**src/rtl/usr_seq_pkg.sv**
```systemverilog
// Shared encodings for the USR command sequencer: USR control codes,
// command opcodes and the sequencer FSM state type.
package usr_seq_pkg;

    // USR A[2:0] control codes
    localparam logic [2:0] USR_HOLD = 3'b000;
    localparam logic [2:0] USR_SHL  = 3'b001;
    localparam logic [2:0] USR_SHR  = 3'b010;
    localparam logic [2:0] USR_CLR  = 3'b011;
    localparam logic [2:0] USR_PRE  = 3'b100;
    localparam logic [2:0] USR_UP   = 3'b101;
    localparam logic [2:0] USR_DN   = 3'b110;
    localparam logic [2:0] USR_LOAD = 3'b111;

    // Host command opcodes (cmd_op)
    localparam logic [2:0] OP_NOP   = 3'd0;
    localparam logic [2:0] OP_SHL   = 3'd1;
    localparam logic [2:0] OP_SHR   = 3'd2;
    localparam logic [2:0] OP_ROTL  = 3'd3;
    localparam logic [2:0] OP_ROTR  = 3'd4;
    localparam logic [2:0] OP_CNTUP = 3'd5;
    localparam logic [2:0] OP_CNTDN = 3'd6;
    localparam logic [2:0] OP_CLEAR = 3'd7;

    typedef enum logic [1:0] {
        ST_IDLE = 2'd0,
        ST_LOAD = 2'd1,
        ST_RUN  = 2'd2,
        ST_DONE = 2'd3
    } seq_state_t;

endpackage

```
**src/rtl/usr_sequencer.sv**
```systemverilog
// Expands one host macro-command into the cycle-by-cycle USR control sequence.
// Optional macro USRSEQ_ABORT_EN adds an abort input that cuts LOAD/RUN short.
module usr_sequencer
    import usr_seq_pkg::*;
#(
    parameter int WIDTH = 6,
    parameter int CNT_W = 4
) (
    input  logic             Clk,
    input  logic             reset,
`ifdef USRSEQ_ABORT_EN
    input  logic             abort,
`endif
    // Handshake: a command transfers on a Clk edge where cmd_valid && cmd_ready;
    // cmd_ready is high only in IDLE and cmd_valid while busy is simply ignored.
    input  logic             cmd_valid,
    output logic             cmd_ready,
    input  logic [2:0]       cmd_op,
    input  logic [WIDTH-1:0] cmd_data,
    input  logic [CNT_W-1:0] cmd_cnt,
    input  logic             cmd_fill,
    input  logic [WIDTH-1:0] usr_q,
    output logic [2:0]       usr_a,
    output logic [WIDTH-1:0] usr_d,
    output logic             usr_rsi,
    output logic             usr_lsi,
    output logic             done,
    output logic [WIDTH-1:0] result
);

    seq_state_t       state;
    seq_state_t       state_next;
    logic [2:0]       op_q;
    logic [WIDTH-1:0] data_q;
    logic [CNT_W-1:0] step_q;
    logic             fill_q;
    logic [WIDTH-1:0] result_q;
    logic             accept;
    logic             abort_req;

    assign accept = cmd_valid && (state == ST_IDLE);

`ifdef USRSEQ_ABORT_EN
    assign abort_req = abort;
`else
    assign abort_req = 1'b0;
`endif

    always_ff @(posedge Clk) begin
        if (reset) begin
            state <= ST_IDLE;
        end else begin
            state <= state_next;
        end
    end

    // Command registers, step down-counter and the held result
    always_ff @(posedge Clk) begin
        if (reset) begin
            op_q     <= OP_NOP;
            data_q   <= '0;
            step_q   <= '0;
            fill_q   <= 1'b0;
            result_q <= '0;
        end else begin
            if (accept) begin
                op_q   <= cmd_op;
                data_q <= cmd_data;
                step_q <= cmd_cnt;
                fill_q <= cmd_fill;
            end else if (state == ST_RUN) begin
                step_q <= step_q - CNT_W'(1);
            end
            if (state == ST_DONE) begin
                result_q <= usr_q;
            end
        end
    end

    always_comb begin
        state_next = state;
        case (state)
            ST_IDLE: begin
                if (accept) begin
                    state_next = (cmd_op == OP_NOP) ? ST_DONE : ST_LOAD;
                end
            end
            ST_LOAD: begin
                if (abort_req || (op_q == OP_CLEAR) || (step_q == '0)) begin
                    state_next = ST_DONE;
                end else begin
                    state_next = ST_RUN;
                end
            end
            ST_RUN: begin
                // step_q never reaches 0 here; <= 1 keeps the exit robust anyway
                if (abort_req || (step_q <= CNT_W'(1))) begin
                    state_next = ST_DONE;
                end
            end
            ST_DONE: state_next = ST_IDLE;
            default: state_next = ST_IDLE;
        endcase
    end

    always_comb begin
        cmd_ready = 1'b0;
        usr_a     = USR_HOLD;
        usr_d     = '0;
        usr_rsi   = 1'b0;
        usr_lsi   = 1'b0;
        done      = 1'b0;
        result    = result_q;
        case (state)
            ST_IDLE: cmd_ready = 1'b1;
            ST_LOAD: begin
                usr_a = (op_q == OP_CLEAR) ? USR_CLR : USR_LOAD;
                usr_d = data_q;
            end
            ST_RUN: begin
                case (op_q)
                    OP_SHL: begin
                        usr_a   = USR_SHL;
                        usr_rsi = fill_q;
                    end
                    OP_SHR: begin
                        usr_a   = USR_SHR;
                        usr_lsi = fill_q;
                    end
                    OP_ROTL: begin
                        usr_a   = USR_SHL;
                        usr_rsi = usr_q[WIDTH-1];
                    end
                    OP_ROTR: begin
                        usr_a   = USR_SHR;
                        usr_lsi = usr_q[0];
                    end
                    OP_CNTUP: usr_a = USR_UP;
                    OP_CNTDN: usr_a = USR_DN;
                    default:  usr_a = USR_HOLD;
                endcase
            end
            ST_DONE: begin
                done   = 1'b1;
                result = usr_q;
            end
            default: ;
        endcase
    end

endmodule

```
**config.mk**
```make
export PLATFORM = asap7
export DESIGN_NAME = usr_sequencer
export DESIGN_NICKNAME = d
export VERILOG_FILES = /design/src/rtl/usr_seq_pkg.sv /design/src/rtl/usr_sequencer.sv
export SDC_FILE = /design/constraint.sdc
export NUM_CORES = 1
export LEC_CHECK = 0
export BUFFER_PORTS_ARGS = -buffer_cell BUFx2_ASAP7_75t_R
export CORE_ASPECT_RATIO = 0.9
export CORE_UTILIZATION = 45
export CORNER = TC
export CTS_BUF_LIST = BUFx4_ASAP7_75t_R
export DETAILED_ROUTE_END_ITERATION = 8
export PLACE_DENSITY = 0.79
export SYNTH_ARGS = -nofsm -noshare
export SYNTH_HDL_FRONTEND = slang
export SYNTH_SLANG_ARGS = --single-unit
```
**constraint.sdc**
```tcl
# times in ps, capacitances in fF
create_clock -name Clk -period 340 [get_ports Clk]
set_input_delay 85 -clock Clk [delete_from_list [all_inputs] [get_ports Clk]]
set_output_delay 85 -clock Clk [all_outputs]
set_load 1 [all_outputs]
```
After elaboration in Yosys (flattened, before gate mapping)
Cells that the tools add are included.
- magnitude comparators: 1
- equal/unequal tests: 12
- multiplexer cells: 18
- reduce and logical (&&, ||, !) cells: 9
- add/sub/neg operators: 1
- operator list (kind ; count):
    equality test 3 bit, second input constant ; 4
    two-way mux 6 bit ; 2
    one-hot mux 3 bit (4 select lines) ; 1
    two-way mux 4 bit ; 2
    one-hot mux 2 bit (4 select lines) ; 1
    equality test 3 x 2 -> 1 bit, second input constant ; 2
    two-way mux 2 bit ; 3
    one-hot mux 3 bit (2 select lines) ; 1
    two-way mux 1 bit ; 5
    equality test 2 bit, second input constant ; 2
    <= comparator 4 x 1 -> 1 bit, second input constant ; 1
    logical NOT 4 bit ; 1
    one-hot mux 1 bit (2 select lines) ; 2
    OR reduction 2 bit ; 2
    subtractor 4 x 1 -> 4 bit, second input constant ; 1
    equality test 3 x 1 -> 1 bit, second input constant ; 1
    logical NOT 3 bit ; 1
    two-way mux 3 bit ; 1
    equality test 2 x 1 -> 1 bit, second input constant ; 1
    logical NOT 2 bit ; 1
    != test 2 x 1 -> 1 bit, second input constant ; 1
    != test 2 bit, second input constant ; 1
    AND reduction 2 bit ; 1
    nonzero test 2 bit ; 1
    other kinds (2) ; 2
- word-level logic and storage cells: 47
- input bits: 23
- register bits after elaboration: 22
- output and inout port bits: 19

Depth between registers and ports, before layout
- depth after elaboration: 4
- mapped depth: 6
- gate-level depth less buffers: 5

Least setup slack after synthesis
OpenSTA, ideal clock, no wires.
- kind: register to output
- start point: register state[1]
- end point: output usr_a[2]
- setup slack: 71.1 ps
- buffers on the path: 0
- data required time: 255.0 ps
- stages on the path, launching flop included: 4
- arrival time: 183.9 ps
- path through: DFFHQNx1 > INVx2 > OA211x2 > OA211x2
- cells in the longest elaborated chain, start to end: 2
- elaborated cells on any way between the ends: 3
- classes of those cells: eq/ne (2); mux (1)
- RTL lines (item ; RTL line ; RTL):
    start: declaration ; usr_sequencer.sv:31 ; seq_state_t state;
    start signal: assignment ; usr_sequencer.sv:53 ; state <= state_next;
    equality test 2 bit or equality test 2 x 1 -> 1 bit (tied branches) ; usr_sequencer.sv:114 ; case (state)
    one-hot mux 3 bit (2 select lines) (*) ; usr_sequencer.sv:114 ;
    end: declaration ; usr_sequencer.sv:23 ; output logic [2:0] usr_a,
Every way passes the cells marked *; elsewhere a longest branch is shown, timed or not.

Final worst setup path
- start point: register op_q[1]
- end point: output usr_a[2]
- cells in the longest elaborated chain, start to end: 4
- elaborated cells on any way between the ends: 12
- classes of those cells: eq/ne (7); mux (3); reduce/logical (2)
- RTL lines (item ; RTL line ; RTL):
    start: declaration ; usr_sequencer.sv:33 ; logic [2:0] op_q;
    start signal: assignment ; usr_sequencer.sv:67 ; op_q <= cmd_op;
    equality test 3 x 2 -> 1 bit (tied with other cells) ; usr_sequencer.sv:121 ; case (op_q)
    OR reduction 2 bit (no source line) ; -- ;
    one-hot mux 3 bit (4 select lines) ; usr_sequencer.sv:121 ;
    one-hot mux 3 bit (2 select lines) (*) ; usr_sequencer.sv:114 ;
Marks and branches as above.

==> impl_metrics.json <==
{
  "status": "completed",
  "yosys.cell_types.count": 30,
  "worstPathCellList": "INVx1 -> OA211x2 -> OA211x2 -> BUFx2",
  "grt_pass1_vias": 1318,
  "relSlewSlack_pct": 76.4,
  "worst_hold_path_type": "in -> reg",
  "hold_viol_final": 0,
  "p_seq_share_pct": 43.2,
  "worst_setup_path_start_kind": "register",
  "grt_max_degree": 19,
  "slowest_stage": "DFFHQNx1",
  "vias": 1280,
  "first_pass_iters": 2,
  "ioPinCount": 42,
  "post-route-util_pct": 59.0,
  "power_frac_clock_pct": 17.1,
  "grt_pass1_wl_um": 544,
  "synth-seq-area-share_pct": 37.2,
  "rows": 21,
  "power_density_nw_per_um2": 11300,
  "cp-end-kind": "output port",
  "drv_slew": 0,
  "clkSlewWorstSetupHoldPaths_ps": 25,
  "die_x_um": 8.52,
  "drt_wl_total_um": 339,
  "fin_cells": 219,
  "max_freq_ghz": 3.06,
  "die_area_um2": 67.1,
  "syn_inst": 132,
  "root_buffer": "BUFx4",
  "p_int_mw": 0.165,
  "clock_path_buffers": 2,
  "place_ws_ps": 42.3,
  "synth_area_um2": 17.2,
  "place_inst": 212,
  "cp.required_ps": 255,
  "h-tree-depth": 1,
  "ys_warn_count": 1,
  "initial_core_util_pct": 46.9,
  "syn_area_per_cell_um2": 0.131,
  "ant_nets": 0,
  "synth_nets": 155,
  "pwr-share-comb_pct": 39.7,
  "core_area_um2": 36.7,
  "setup_ws_ps": 13.0,
  "worst-path-buf-inv": 2,
  "period_share_pct": 96.2,
  "numCtsBuffers": 3,
  "wl_per_cell_um": 1.55,
  "p_leak_nw": 20.2,
  "sw_frac_of_total_pct": 32.6,
  "rsz0062_at_grt": "false",
  "crit_path_max_incr_delay_ps": 72,
  "drtIter0Drc": 17,
  "period_minus_slack_ps": 327,
  "fin_tns_setup_ps": 0,
  "fin_area_um2": 21.7,
  "cp_common_cell": "OA211x2",
  "layout_common_cells": "BUFx2 (41), DFFHQNx1 (21), NOR2x1 (15)",
  "cts_tree": "done",
  "antenna-diode-count": 0,
  "arrival_ps": 242,
  "hold_buffers": 0,
  "crit_type": "reg -> out",
  "place_hpwl_um": 273,
  "cp_max_fo": 6,
  "clock_sinks": 22,
  "drc_errors": 0,
  "clock_latency_ps": 53,
  "area_delta_synth_final_pct": 25.9,
  "drive_gt1_share_pct": 55.4,
  "grt_overflow": 0,
  "path_delay_family": "flip-flops",
  "fp.dieH_um": 7.87,
  "via_per_inst": 5.84,
  "p_switching_mw": 0.0800,
  "fin_worst_hold_slack_ps": 40.3,
  "skew_ps": 2.29,
  "io_buffers": 41,
  "setup_viol": 0,
  "ys_ff_latch": 22,
  "ir_worst_vdd_mv": 2.83,
  "worstMarginPinSlew_ps": 75.5,
  "gp_congestion": 0.527,
  "p_total_mw": 0.245,
  "final_nets": 201,
  "grtUsageTotal_pct": 6.59,
  "place_area_um2": 21.0,
  "maxCapViolCount": 0,
  "n_fill_cell": 203,
  "final_common_cell": "BUFx2"
}
## final cells by class
type	instances	area, um^2	area share [%]
multi-input cells	92	9.52	43.9
flip-flops and latches	22	6.43	29.6
repair buffers	46	3.48	16.1
well taps	42	1.22	5.65
inverters	13	0.656	3.02
clock buffers	3	0.306	1.41
clock inverters	1	0.0729	0.336
## Yosys cell counts (all sizes together)
| master | instances | area (um^2) |
|---|---|---|
| NAND2 | 11 | 1.08 |
| AND2 | 9 | 1.05 |
| AND4 | 3 | 0.306 |
| AOI21 | 1 | 0.117 |
| INV | 13 | 0.656 |
| BUF | 5 | 0.642 |
| AND5 | 1 | 0.117 |
| OR2 | 7 | 0.700 |
| OA211 | 14 | 1.63 |
| NAND3 | 1 | 0.160 |
| OR3 | 6 | 0.525 |
| AO32 | 1 | 0.117 |
| AO21 | 10 | 0.962 |
| NOR2 | 15 | 1.31 |
| XNOR2 | 1 | 0.160 |
| OA33 | 1 | 0.146 |
| OA21 | 4 | 0.408 |
| AND3 | 7 | 0.729 |
| DFFHQN | 22 | 6.42 |
## per-layer routing
layer / GRT usage (%) / routed length (um) / vias up
M7: 0 / 0 / -
M6: 0 / 0 / 0
M2: 12.3 / 117 / 636
M4: 4.06 / 46 / 21
M3: 13.5 / 155 / 83
M1: - / - / 540
M5: 2.55 / 20 / 0
## cells by family (layout without fill, tap and decap cells)
kind of cell	after synthesis	after routing	share of synthesized area, %
compound gates	31	31	19.6
xor+xnor	1	1	0.931
buf+inv	18	63	7.53
flops	22	22	37.2
simple gates	60	60	34.7
## power groups by stage
stage                     Clock, mW  Combinational, mW  Sequential [mW]
final                        0.0418             0.0973            0.106
after detailed placement          0             0.0923            0.110
after global routing         0.0445              0.102            0.107
after floorplan                   0             0.0759            0.109
after CTS                    0.0423             0.0953            0.106
after global placement            0             0.0911            0.110
## timing repair
action	4_1_cts	5_1_grt
resized for setup	1	0
setup buffers	2	1
endpoints found under the setup margin	4	2
pin swaps	1	1
## sequential cells by signal, indices dropped and copies added, names as in the netlist
signal,flops
data_q,6
fill_q,1
op_q,3
result_q,6
state,2
step_q,4
## path summary, 6_finish.rpt
path                   from   endpoint  slack, ps  cells after the start
hold reg to reg   step_q[3]  step_q[3]         73                      2
setup reg to reg   state[1]  step_q[1]         88                      6
setup / recovery    op_q[1]   usr_a[2]         13                      4
hold / removal        reset  step_q[3]         40                      2
Note: power is estimated with default switching activity, not from simulation.
